**src/rtl/dice_roller.sv**
```systemverilog
// Electronic die: animates the face while the roll button is held, then draws
// an unbiased 1..6 from the LFSR byte by rejection sampling on the low three
// bits, falling back to a full-byte modulo after too many rejects.
//
// state | meaning
// ------+---------------------------------------------------------------
// IDLE  | holding the last result (or 1 after reset), waiting for roll edge
// ROLL  | animating face, counting steps, waiting for release + min steps
// DRAW  | sampling rnd until the low bits give 1..6 or rejects run out
module dice_roller #(
  parameter int ANIM_DIV   = 4,
  parameter int MIN_ROLL   = 8,
  parameter int MAX_REJECT = 8
) (
  input  logic       Clk,
  input  logic       rst,
  input  logic [7:0] rnd,
  input  logic       roll,
  output logic [2:0] face,
  output logic [6:0] pips,
  output logic       valid,
  output logic       done,
  output logic       busy
);

  localparam int DIV_W = (ANIM_DIV > 1) ? $clog2(ANIM_DIV) : 1;

  typedef enum logic [1:0] {IDLE, ROLL, DRAW} state_t;

  state_t           state;
  logic             roll_q;
  logic [DIV_W-1:0] div_cnt;
  logic [7:0]       step_cnt;
  logic [3:0]       reject_cnt;

  logic       roll_rise;
  logic [2:0] r_low;
  logic       r_ok;
  logic [2:0] face_mod;

  assign roll_rise = roll & ~roll_q;
  assign r_low     = rnd[2:0];
  assign r_ok      = (r_low != 3'd0) && (r_low != 3'd7);
  // Fallback uses the whole byte; slightly biased but bounds draw latency.
  assign face_mod  = 3'(rnd % 8'd6) + 3'd1;

  // Sequencer: edge detect, animation timing, rejection sampling, commit.
  always_ff @(posedge Clk) begin
    if (rst) begin
      state      <= IDLE;
      face       <= 3'd1;
      valid      <= 1'b0;
      done       <= 1'b0;
      busy       <= 1'b0;
      roll_q     <= 1'b0;
      div_cnt    <= '0;
      step_cnt   <= '0;
      reject_cnt <= '0;
    end else begin
      roll_q <= roll;
      done   <= 1'b0;
      case (state)
        IDLE: begin
          if (roll_rise) begin
            state    <= ROLL;
            valid    <= 1'b0;
            busy     <= 1'b1;
            div_cnt  <= '0;
            step_cnt <= '0;
          end
        end
        ROLL: begin
          if (div_cnt == DIV_W'(ANIM_DIV - 1)) begin
            div_cnt <= '0;
            face    <= (face == 3'd6) ? 3'd1 : face + 3'd1;
            if (step_cnt != 8'hFF) step_cnt <= step_cnt + 8'd1;
          end else begin
            div_cnt <= div_cnt + 1'b1;
          end
          if (!roll && (step_cnt >= 8'(MIN_ROLL))) begin
            state      <= DRAW;
            reject_cnt <= '0;
          end
        end
        DRAW: begin
          if (r_ok || (reject_cnt == 4'(MAX_REJECT - 1))) begin
            face  <= r_ok ? r_low : face_mod;
            valid <= 1'b1;
            done  <= 1'b1;
            busy  <= 1'b0;
            state <= IDLE;
          end else begin
            reject_cnt <= reject_cnt + 4'd1;
          end
        end
        default: state <= IDLE;
      endcase
    end
  end

  // Board pip pattern decoded straight from the face register.
  always_comb begin
    pips = 7'b0000000;
    case (face)
      3'd1: pips = 7'b0000001;
      3'd2: pips = 7'b1000010;
      3'd3: pips = 7'b1000011;
      3'd4: pips = 7'b1100110;
      3'd5: pips = 7'b1100111;
      3'd6: pips = 7'b1111110;
      default: pips = 7'b0000000;
    endcase
  end

endmodule

```
**config.mk**
```make
export PLATFORM = asap7
export DESIGN_NAME = dice_roller
export DESIGN_NICKNAME = d
export VERILOG_FILES = /design/src/rtl/dice_roller.sv
export SDC_FILE = /design/constraint.sdc
export NUM_CORES = 1
export LEC_CHECK = 0
export BUFFER_PORTS_ARGS = -buffer_cell BUFx2_ASAP7_75t_R
export CAP_MARGIN = 20
export CELL_PAD_IN_SITES_DETAIL_PLACEMENT = 1
export CELL_PAD_IN_SITES_GLOBAL_PLACEMENT = 1
export CORE_UTILIZATION = 48
export CORNER = TC
export CTS_CLUSTER_SIZE = 28
export DETAILED_ROUTE_END_ITERATION = 8
export PLACE_DENSITY = 0.84
export SKIP_LAST_GASP = 1
export SLEW_MARGIN = 20
export SYNTH_ARGS = -nofsm -noshare
export SYNTH_HDL_FRONTEND = slang
export SYNTH_SLANG_ARGS = --single-unit
```
**constraint.sdc**
```tcl
# times in ps, capacitances in fF
create_clock -name Clk -period 430 [get_ports Clk]
set_clock_uncertainty 20 [all_clocks]
set_input_delay 43 -clock Clk [delete_from_list [all_inputs] [get_ports Clk]]
set_output_delay 43 -clock Clk [all_outputs]
set_load 1 [all_outputs]
```
==> key figures, run 1 <==
Route
  • Routed Antenna Nets: 0
  • Number of DRC markers in iteration 0: 35
  • Wl on M2: 180 um
  • M3 wire len: 225 um
  • Total Wirelength: 449 um
  • Routed wl M4: 26 um
  • Residual DRC: 0
  • Routed len/inst: 1.70 um
  • Pre-Repair DR Iteration Count: 4
  • DR vias/cell: 6.55
  • DR vias: 1,729

Timing
  • Rel. slew slack: 0.703
  • Worst Tran Pin Value: 94.9 ps
  • FMAX: 3340 MHz
  • Hold WS: 3.25 ps
  • Pins Over Slew Limit: 0
  • Final hold vios: 0
  • Minimum clock period: 299 ps
  • Final setup violation count: 0
  • Post-route setup TNS: 0 ps
  • RSZ-0062 raised after global routing: no
  • Part of the cycle the worst path needs: 0.696

Yosys
  • Syn avg cell area: 0.115 um2
  • Cells after Synth: 198
  • Syn_nets: 209
  • Sequential fraction of the synthesis area: 0.293
  • Main combinational cell family by area after synthesis: compound AO/OA/AOI/OAI gates
  • Ys Warns: 1
  • Compound-Gate Fraction of Synth Area: 0.288
  • Adder-cell share of the synthesized area: 0.00574
  • Number of synthesized register bits: 23
  • Simple-gate area share of the yosys netlist: 0.283
  • Post-synthesis xor/xnor area fraction: 0.0210
  • Distinct cells, synth: 35
  • Cell Area, Synth: 22.9 um2

Floorplan
  • Die Y: 8.90 um
  • Die area: 79.2 um2
  • Die Width: 8.90 um
  • Row Count: 25
  • Core area: 46.3 um2
  • Starting Density: 0.494
  • I/O pins: 24

Clock tree
  • Worst-Skew Late Latency: 50 ps
  • Post-CTS Setup Repair Bufs: 0
  • Clock transition at the registers of the reported paths: 41 ps
  • Clock Path Buffers: 2
  • # clock sinks: 23
  • CTS tree: done
  • CTS H-tree depth: 1
  • Clk root buf: BUFx2
  • CTS buffer count: 3

Global routing
  • First-pass GRT wire length: 772 um
  • Vias in the first global route: 1,783
  • GRT overflow: 0
  • Gr usage total: 0.0750
  • Largest net degree at the start of global routing: 16

Finish
  • N_diodes: 0
  • Fraction of layout cells with a size suffix above 1: 0.308
  • Syn-to-layout area delta: 11.3%
  • Final nets: 226
  • Cell area after layout: 25.4 um2

Critical path
  • Slowest stage delay, CP: 84 ps
  • R2R depth: 6
  • Cell chain of the critical path: AND3x1, OA21x2, OAI21x1, OR4x1, AO21x1, AOI21x1
  • Critical path capture point type: flip-flop
  • Startpoint Class: flip-flop
  • CP max stage cell: DFFHQNx1
  • CP max FO: 8
  • CP required: 444 ps
  • Worst R2R End: step_cnt[2]
  • Worst path arrival time: 314 ps
  • Worst R2R Start: state[0]
  • CP Class: reg2reg
  • R2R setup slack: 131 ps

Placed design
  • Final HPWL DP: 347 um
  • Routability Congestion: 0.487
  • Placed instance area: 24.9 um2
  • PortBufs: 23

Worst hold path
  • Hold Path Depth: 2
  • Hold WC Path Type: in2reg
  • Hold Crit Start: rst
  • Hold Path Sink: reject_cnt[1]

Power
  • Max VDD drop: 0.00125 V
  • Lkg Pwr: 22.2 nW
  • Power per cell area: 4940 mW/mm2

Status
  • Status: complete, no violations

Job
  • Max-Cap Viols: 0
## cell type report
cell class / count / area [um2]
fillers: 363 / 20.8
multi-input cells: 131 / 13.7
flip-flops and latches: 23 / 6.71
repair buffers: 24 / 1.75
well taps: 50 / 1.46
inverters: 32 / 1.44
clock buffers: 4 / 0.423
## cell usage after synthesis
master | number | share of area
NAND2x1 | 7 | 0.027
BUFx3 | 2 | 0.0077
NOR3x1 | 1 | 0.0070
NOR2x1 | 11 | 0.042
AO21x1 | 21 | 0.080
AND3x1 | 11 | 0.042
OR2x2 | 3 | 0.011
OAI21x1 | 2 | 0.010
NAND3x1 | 1 | 0.0070
INVx2 | 3 | 0.0077
OR3x1 | 10 | 0.038
OA211x2 | 4 | 0.020
AND4x1 | 5 | 0.022
OA21x2 | 8 | 0.036
NOR2x2 | 1 | 0.0064
XOR2x2 | 1 | 0.0070
AOI21x1 | 5 | 0.026
AOI211x1 | 3 | 0.023
BUFx2 | 8 | 0.026
AOI22x1 | 1 | 0.0064
BUFx6f | 2 | 0.013
AO221x1 | 1 | 0.0064
INVx1 | 29 | 0.055
OAI22x1 | 2 | 0.013
XNOR2x2 | 2 | 0.014
AOI221x1 | 1 | 0.0089
AO32x1 | 7 | 0.036
OR5x1 | 2 | 0.010
OR4x1 | 5 | 0.022
OR4x2 | 1 | 0.0051
DFFHQNx1 | 23 | 0.29
OA31x2 | 1 | 0.0096
MAJx2 | 1 | 0.0057
AND2x2 | 11 | 0.042
OA22x2 | 2 | 0.013
## per-stage QoR
| step | util | cells | setup WS [ps] | power (W) |
|---|---|---|---|---|
| 2_1_floorplan | - | 198 | 153 | 0.0000877 |
| 3_3_place_gp | 0.539 | 259 | 142 | 0.0000909 |
| 3_5_place_dp | 0.539 | 259 | 139 | 0.0000915 |
| 4_1_cts | 0.550 | 264 | 131 | 0.000126 |
| 5_1_grt | 0.550 | 264 | 122 | 0.000129 |
| 6_report | 0.550 | 264 | 131 | 0.000126 |
## cell usage in the layout, fill, tap and decap left out, types with 2 or more instances in the layout
cell / Yosys / layout
INVx2: 3 / 3
NAND2x1: 7 / 7
OR3x1: 10 / 10
AOI211x1: 3 / 3
AND2x2: 11 / 11
BUFx2: 8 / 27
OR4x1: 5 / 5
NOR2x1: 11 / 11
OR5x1: 2 / 2
OA22x2: 2 / 2
AOI21x1: 5 / 5
AO21x1: 21 / 21
AO32x1: 7 / 7
OAI21x1: 2 / 2
AND3x1: 11 / 11
AND4x1: 5 / 5
INVx1: 29 / 29
DFFHQNx1: 23 / 23
OR2x2: 3 / 3
OAI22x1: 2 / 2
XNOR2x2: 2 / 2
OA21x2: 8 / 8
OA211x2: 4 / 4
## sequential cells by signal (all words and copies together) (netlist names)
register,count
busy,1
reject_cnt,4
valid,1
done,1
roll_q,1
face,3
div_cnt,2
step_cnt,8
state,2
## critical path: cells and delay by family, from the launching register on
family           cells  cell delay [ps]
flip-flops           1               84
AO/OA/AOI/OAI        4              100
AND/OR/NAND/NOR      2               79
## kinds of logic after synthesis
logic type | Yosys count
xor+xnor | 3
fa+ha+maj | 1
simple gates | 69
flops | 23
compound gates | 58
buf+inv | 44
## where the power goes
part | leakage (nW) | switching (W) | total (W) | internal (W)
Clock | 0.512 | 0.0000200 | 0.0000369 | 0.0000170
Sequential | 5.06 | 0.00000164 | 0.0000659 | 0.0000642
Combinational | 16.7 | 0.0000128 | 0.0000229 | 0.0000101
Total | 22.2 | 0.0000344 | 0.000126 | 0.0000913
## what timing repair did
item / 4_1_cts / 5_1_grt
gates resized for setup: 0 / 0
hold buffers: 1 / 0
endpoints found under the hold margin: 1 / 0
## routing by layer
metal | up-vias | part of all wire | global-route usage
M3 | 66 | 0.50 | 0.158
M1 | 722 | - | -
M7 | - | 0 | 0
M2 | 919 | 0.40 | 0.159
M4 | 22 | 0.058 | 0.0227
M6 | 0 | 0 | 0
M5 | 0 | 0.036 | 0.0210
## how the worst max path moves through the flow
stage	start	endpoint	slack, ps	depth (start not counted)
6_report	state[0]	step_cnt[2]	131	6
3_5_place_dp	state[0]	step_cnt[2]	139	6
3_3_place_gp	state[0]	step_cnt[2]	142	6
4_1_cts	state[0]	step_cnt[2]	131	6
2_1_floorplan	reject_cnt[0]	face[2]	153	7
5_1_grt	state[0]	step_cnt[2]	122	6
Power figures use the tool's default switching activity.
==> inputs of run 2 (changes only) <==
Settings changed: CORE_UTILIZATION 48 to 44, PLACE_DENSITY 0.84 to 0.78.
Clock period 430 ps to 280 ps, I/O delays scaled along.
==> key figures, run 2 (same netlist as run 1, synthesis figures left out) <==
Critical path
  • CP Class: reg2reg
  • Startpoint Class: flip-flop
  • Critical path capture point type: flip-flop
  • R2R depth: 6 (unchanged)
  • Worst path arrival time: 287 ps (-26 ps)
  • Setup crit end: step_cnt[2]
  • R2R setup slack: 8 ps (-123 ps)
  • Worst R2R Start: state[0]
  • CP max FO: 8 (unchanged)
  • CP required: 295 ps (-149 ps)
  • Critical path origin: state[0]
  • Worst R2R End: step_cnt[2]

Finish
  • Most common cell after layout, fill and taps aside: BUFx2
  • Final nets: 248 (+9.7%)
  • Commonest non-fill, non-tap cells in the layout: BUFx2 (30), INVx1 (29), DFFHQNx1 (23)
  • N_diodes: 0 (unchanged)
  • Util after Layout: 0.541 (-0.00883)
  • Syn-to-layout area delta: 19.3%
  • Cell area after layout: 27.3 um2 (+7.2%)
  • Number of flip-flops in the largest register: 8 (unchanged)
  • Biggest register: step_cnt
  • Regs by FF count: step_cnt: 8 flops, reject_cnt: 4 flops, face: 3 flops
  • Fraction of layout cells with a size suffix above 1: 0.373 (+0.0645)

Power
  • Lkg Pwr: 25.7 nW (+16%)
  • Power per cell area: 6840 mW/mm2 (+38%)
  • Internal power: 0.000133 W (+45%)
  • Clk pwr share: 0.244 (-0.050)
  • Max VDD drop: 0.00218 V (+74%)
  • Sequential power share: 0.537 (+0.013)
  • Switching pwr: 0.0000538 W (+57%)
  • Combinational Power Share: 0.219 (+0.037)
  • Sw Ratio: 0.289 (+0.0153)

Status
  • Status: complete, no violations

Global routing
  • Largest net degree at the start of global routing: 16 (unchanged)
  • Gr usage total: 0.0736 (-0.00139)
  • GRT overflow: 0 (unchanged)
  • First-pass GRT wire length: 828 um (+7.3%)
  • Vias in the first global route: 1,866 (+4.7%)

Timing
  • Rel. slew slack: 0.689 (-0.0144)
  • Pins Over Slew Limit: 0 (unchanged)
  • Part of the cycle the worst path needs: 0.970 (+0.275)
  • Final setup violation count: 0 (unchanged)
  • RSZ-0062 raised after global routing: no
  • Final hold vios: 0 (unchanged)
  • Worst Tran Pin Value: 99.5 ps (+4.60 ps)
  • Minimum clock period: 272 ps (-27.5 ps)
  • Post-route setup TNS: 0 ps (unchanged)
  • FMAX: 3680 MHz (+10%)

Route
  • Wl on M2: 190 um (+5.6%)
  • Routed len/inst: 1.72 um (+1.3%)
  • Routed Antenna Nets: 0 (unchanged)
  • Residual DRC: 0 (unchanged)
  • DR vias: 1,883 (+8.9%)
  • Number of DRC markers in iteration 0: 34 (-2.9%)
  • DR vias/cell: 6.54 (-0.17%)
  • Pre-Repair DR Iteration Count: 4 (unchanged)
  • DR top layer: M5
  • M3 wire len: 250 um (+11%)
  • Total Wirelength: 496 um (+10%)
  • Routed wl M4: 35 um (+35%)

Clock tree
  • Post-CTS sizing: 0 (unchanged)
  • CTS buffer count: 3 (unchanged)
  • CTS H-tree depth: 1 (unchanged)
  • CTS tree: done
  • Clock Path Buffers: 2 (unchanged)
  • # clock sinks: 23 (unchanged)
  • Clk root buf: BUFx2
  • Worst-Skew Late Latency: 50 ps (about the same)
  • Clock transition at the registers of the reported paths: 41 ps (about the same)

Floorplan
  • Die Width: 9.21 um (+3.4%)
  • I/O pins: 24 (unchanged)
  • Die area: 84.8 um2 (+7.0%)
  • Row Count: 26 (+4.0%)
  • Starting Density: 0.453 (-0.0404)
  • Core area: 50.4 um2 (+8.9%)
  • Die Y: 9.21 um (+3.4%)

Placed design
  • Placed instance area: 26.6 um2 (+6.5%)
  • Final HPWL DP: 399 um (+15%)
  • Routability Congestion: 0.566 (+16%)
  • PortBufs: 23 (unchanged)

Worst hold path
  • Hold WC Path Type: in2reg
  • Hold Crit Start: rnd[2]

Job
  • Max-Cap Viols: 0 (unchanged)
==> run 2: power by group through the flow <==
stage / clock network (W) / logic, W / registers (W)
3_5_place_dp: 0 / 0.0000397 / 0.000105
5_1_grt: 0.0000477 / 0.0000427 / 0.000100
4_1_cts: 0.0000455 / 0.0000405 / 0.000100
6_report: 0.0000455 / 0.0000409 / 0.000100
3_3_place_gp: 0 / 0.0000387 / 0.000105
2_1_floorplan: 0 / 0.0000300 / 0.000105
==> run 2: area by class of cell <==
| type | count | area (um2) |
|---|---|---|
| tap | 52 | 1.52 |
| timing repair buffer | 46 | 3.65 |
| multi-input combinational | 131 | 13.7 |
| sequential | 23 | 6.71 |
| inverter | 32 | 1.44 |
| clock buffer | 4 | 0.292 |
| fill | 402 | 23.2 |
==> run 2: what timing repair did <==
action,in CTS,in global routing
hold endpoints to repair,7,0
hold buffers,3,0
setup buffers,0,2
endpoints found under the setup margin,0,3
==> run 2: metrics by stage <==
stage	std cells	hold slack [ps]	total power [W]	worst slack (ps)
floorplan	198	15.0	0.000135	3.28
global placement	279	33.4	0.000143	16.2
global route	288	8.68	0.000191	1.54
finish	288	9.53	0.000186	8.31
detailed placement	279	34.4	0.000144	11.1
CTS	286	8.95	0.000186	6.41
==> run 2: layer usage <==
layer	vias to the layer above	track usage
M1	766	-
M2	1014	0.158
M3	86	0.152
M4	17	0.0228
M5	0	0.0224
M6	0	0
M7	-	0
==> run 2: worst min path at each step <==
stage                     to  slack (ps)  cells past startpoint
3_3_place_gp   reject_cnt[3]          33                      1
5_1_grt              face[1]           9                      4
4_1_cts              face[1]           9                      4
6_report             face[1]          10                      4
3_5_place_dp   reject_cnt[3]          34                      1
2_1_floorplan         roll_q          15                      1
==> run 2: worst max-delay path: stages (launching register included) <==
cell,delay [ps]
DFFHQNx1,72
AND3x1,30
OA21x2,25
OAI21x1,30
OR4x1,44
AO21x1,24
AOI21x1,11
==> inputs of run 3 (changes only) <==
Settings changed: GPL_TIMING_DRIVEN set to 0.
Clock period 280 ps to 300 ps, I/O delays scaled along.
==> key figures, run 3 (same netlist as run 1, synthesis figures left out) <==
Finish
  • Biggest register: step_cnt
  • Syn-to-layout area delta: 16.3%
  • N_diodes: 0 (unchanged)
  • Final nets: 240 (-3.2%)
  • Fraction of layout cells with a size suffix above 1: 0.351 (-0.0220)
  • Filler instances: 389 (-3.2%)
  • Final cell count without fillers: 280 (-2.8%)
  • Register Area: 6.71 um2 (unchanged)
  • Number of flip-flops in the largest register: 8 (unchanged)
  • Most common cell after layout, fill and taps aside: BUFx2
  • Commonest non-fill, non-tap cells in the layout: BUFx2 (36), INVx1 (29), DFFHQNx1 (23)
  • Regs by FF count: step_cnt: 8 flops, reject_cnt: 4 flops, face: 3 flops
  • Area occupied by multi-input gates: 13.7 um2 (unchanged)
  • Util after Layout: 0.527 (-0.0133)

Route
  • Total Wirelength: 476 um (-4.0%)
  • M3 wire len: 242 um (-3.2%)
  • Routed len/inst: 1.70 um (-1.3%)
  • Routed wl M4: 24 um (-31%)
  • Routed Antenna Nets: 0 (unchanged)
  • Wl on M2: 193 um (+1.6%)
  • DR vias/cell: 6.50 (-0.64%)
  • DR vias: 1,819 (-3.4%)
  • DR top layer: M5
  • Residual DRC: 0 (unchanged)
  • Pre-Repair DR Iteration Count: 2 (-2)
  • Number of DRC markers in iteration 0: 24 (-29%)

Floorplan
  • I/O pins: 24 (unchanged)
  • Die Y: 9.21 um (unchanged)
  • Die Width: 9.21 um (unchanged)
  • Starting Density: 0.453 (unchanged)
  • Die area: 84.8 um2 (unchanged)
  • Core area: 50.4 um2 (unchanged)
  • Row Count: 26 (unchanged)

Critical path
  • Slowest stage delay, CP: 73 ps (about the same)
  • Worst R2R Start: step_cnt[1]
  • Family with the most delay on the worst path: simple AND/OR/NAND/NOR gates
  • CP max stage cell: DFFHQNx1
  • Critical path origin: step_cnt[1]
  • CP max FO: 8 (unchanged)
  • Cell chain of the critical path: OR5x1, OR2x2, OAI21x1, NOR2x2, AO32x1
  • CP Class: reg2reg
  • CP required: 330 ps (+35 ps)
  • Worst path arrival time: 327 ps (+40 ps)
  • Critical path capture point type: flip-flop
  • Worst R2R End: step_cnt[5]
  • R2R setup slack: 3 ps (-5 ps)
  • Startpoint Class: flip-flop
  • Crit path buf inv count: 0 (unchanged)
  • R2R depth: 5 (-1)

Status
  • Failing checks: negative hold slack
  • Status: finished, violations left

Power
  • Max VDD drop: 0.00209 V (-4.2%)
  • Lkg Pwr: 24.1 nW (-6.4%)
  • Power per cell area: 6480 mW/mm2 (-5.2%)

Clock tree
  • # clock sinks: 23 (unchanged)
  • Clk root buf: BUFx2
  • Post-CTS sizing: 0 (unchanged)
  • Clock Path Buffers: 2 (unchanged)
  • Clock transition at the registers of the reported paths: 41 ps (about the same)
  • CTS buffer count: 3 (unchanged)
  • CTS tree: done
  • Worst-Skew Late Latency: 50 ps (about the same)
  • CTS H-tree depth: 1 (unchanged)

Timing
  • Pins Over Slew Limit: 0 (unchanged)
  • Rel. slew slack: 0.762 (+0.0727)
  • Part of the cycle the worst path needs: 0.989 (+0.0192)
  • Minimum clock period: 297 ps (+25.2 ps)
  • RSZ-0062 raised after global routing: yes
  • Final setup violation count: 0 (unchanged)
  • Worst Tran Pin Value: 76.2 ps (-23.3 ps)
  • Hold WS: -0.0720 ps (-9.60 ps)
  • Final hold vios: 1 (+1)
  • FMAX: 3370 MHz (-8.5%)

Placed design
  • PortBufs: 21 (-8.7%)
  • Routability Congestion: 0.527 (-6.8%)
  • Final HPWL DP: 375 um (-5.9%)
  • Placed Instances: 271 (-2.9%)

Global routing
  • Gr usage total: 0.0708 (-0.00277)
  • GRT overflow: 0 (unchanged)
  • First-pass GRT wire length: 798 um (-3.6%)
  • Largest net degree at the start of global routing: 13 (-3)
  • Vias in the first global route: 1,768 (-5.3%)

Worst hold path
  • Hold WC Path Type: in2reg
  • Hold Crit Start: rst
  • Hold Path Depth: 4 (unchanged)
  • Hold Path Sink: step_cnt[6]

Job
  • Max-Cap Viols: 0 (unchanged)
## run 3: cell types whose count changed in the layout (fill, tap and decap cells not counted), sizes merged
cell | previous run | this run
BUF | 50 | 42
## run 3: per-layer routing
layer	global-route usage	vias up
M3	0.149	72
M1	-	750
M2	0.150	978
M4	0.0219	19
M6	0	0
M5	0.0204	0
M7	0	-
## run 3: worst max path at each step
stage,slack (ps),to,cells after the start
2_1_floorplan,23,face[2],7
3_3_place_gp,11,step_cnt[1],5
3_5_place_dp,6,face[2],7
4_1_cts,4,step_cnt[4],5
5_1_grt,-4,step_cnt[5],5
6_report,3,step_cnt[5],5
## run 3: what timing repair did
| item | in CTS | in global routing |
|---|---|---|
| endpoints found under the setup margin | 0 | 4 |
| hold buffers | 3 | 0 |
| setup buffers | 0 | 2 |
| endpoints found under the hold margin | 4 | 0 |
## run 3: worst register-to-register path, delay by kind of cell, from the launching register on
kind            cells  stage delay, ps
flops               1              73
compound gates      2              77
simple gates        3             128
## run 3: cell type report
| type | instances | share of cell area |
|---|---|---|
| Multi-Input combinational cell | 131 | 0.514 |
| Sequential cell | 23 | 0.252 |
| Clock buffer | 4 | 0.0110 |
| Tap cell | 52 | 0.0570 |
| Timing Repair Buffer | 26 | 0.0724 |
| Inverter | 32 | 0.0543 |
| Buffer | 12 | 0.0395 |
## run 3: report_power, final
group	leakage (nW)	switching (W)	internal, W
Combinational	18.7	0.0000197	0.0000169
Sequential	5.06	0.00000158	0.0000920
Clock	0.273	0.0000285	0.0000137
## run 3: stage by stage
stage	setup TNS, ps	setup WS [ps]	instance area [um2]	hold slack [ps]	power (W)
finish	0	3.15	26.6	-0.0720	0.000172
global route	-3.77	-3.77	26.6	0.0732	0.000176
CTS	0	4.15	26.4	0.0943	0.000173
detailed placement	0	6.36	25.9	35.1	0.000133
global placement	0	11.5	25.9	33.1	0.000132
floorplan	0	23.3	22.9	17.0	0.000126
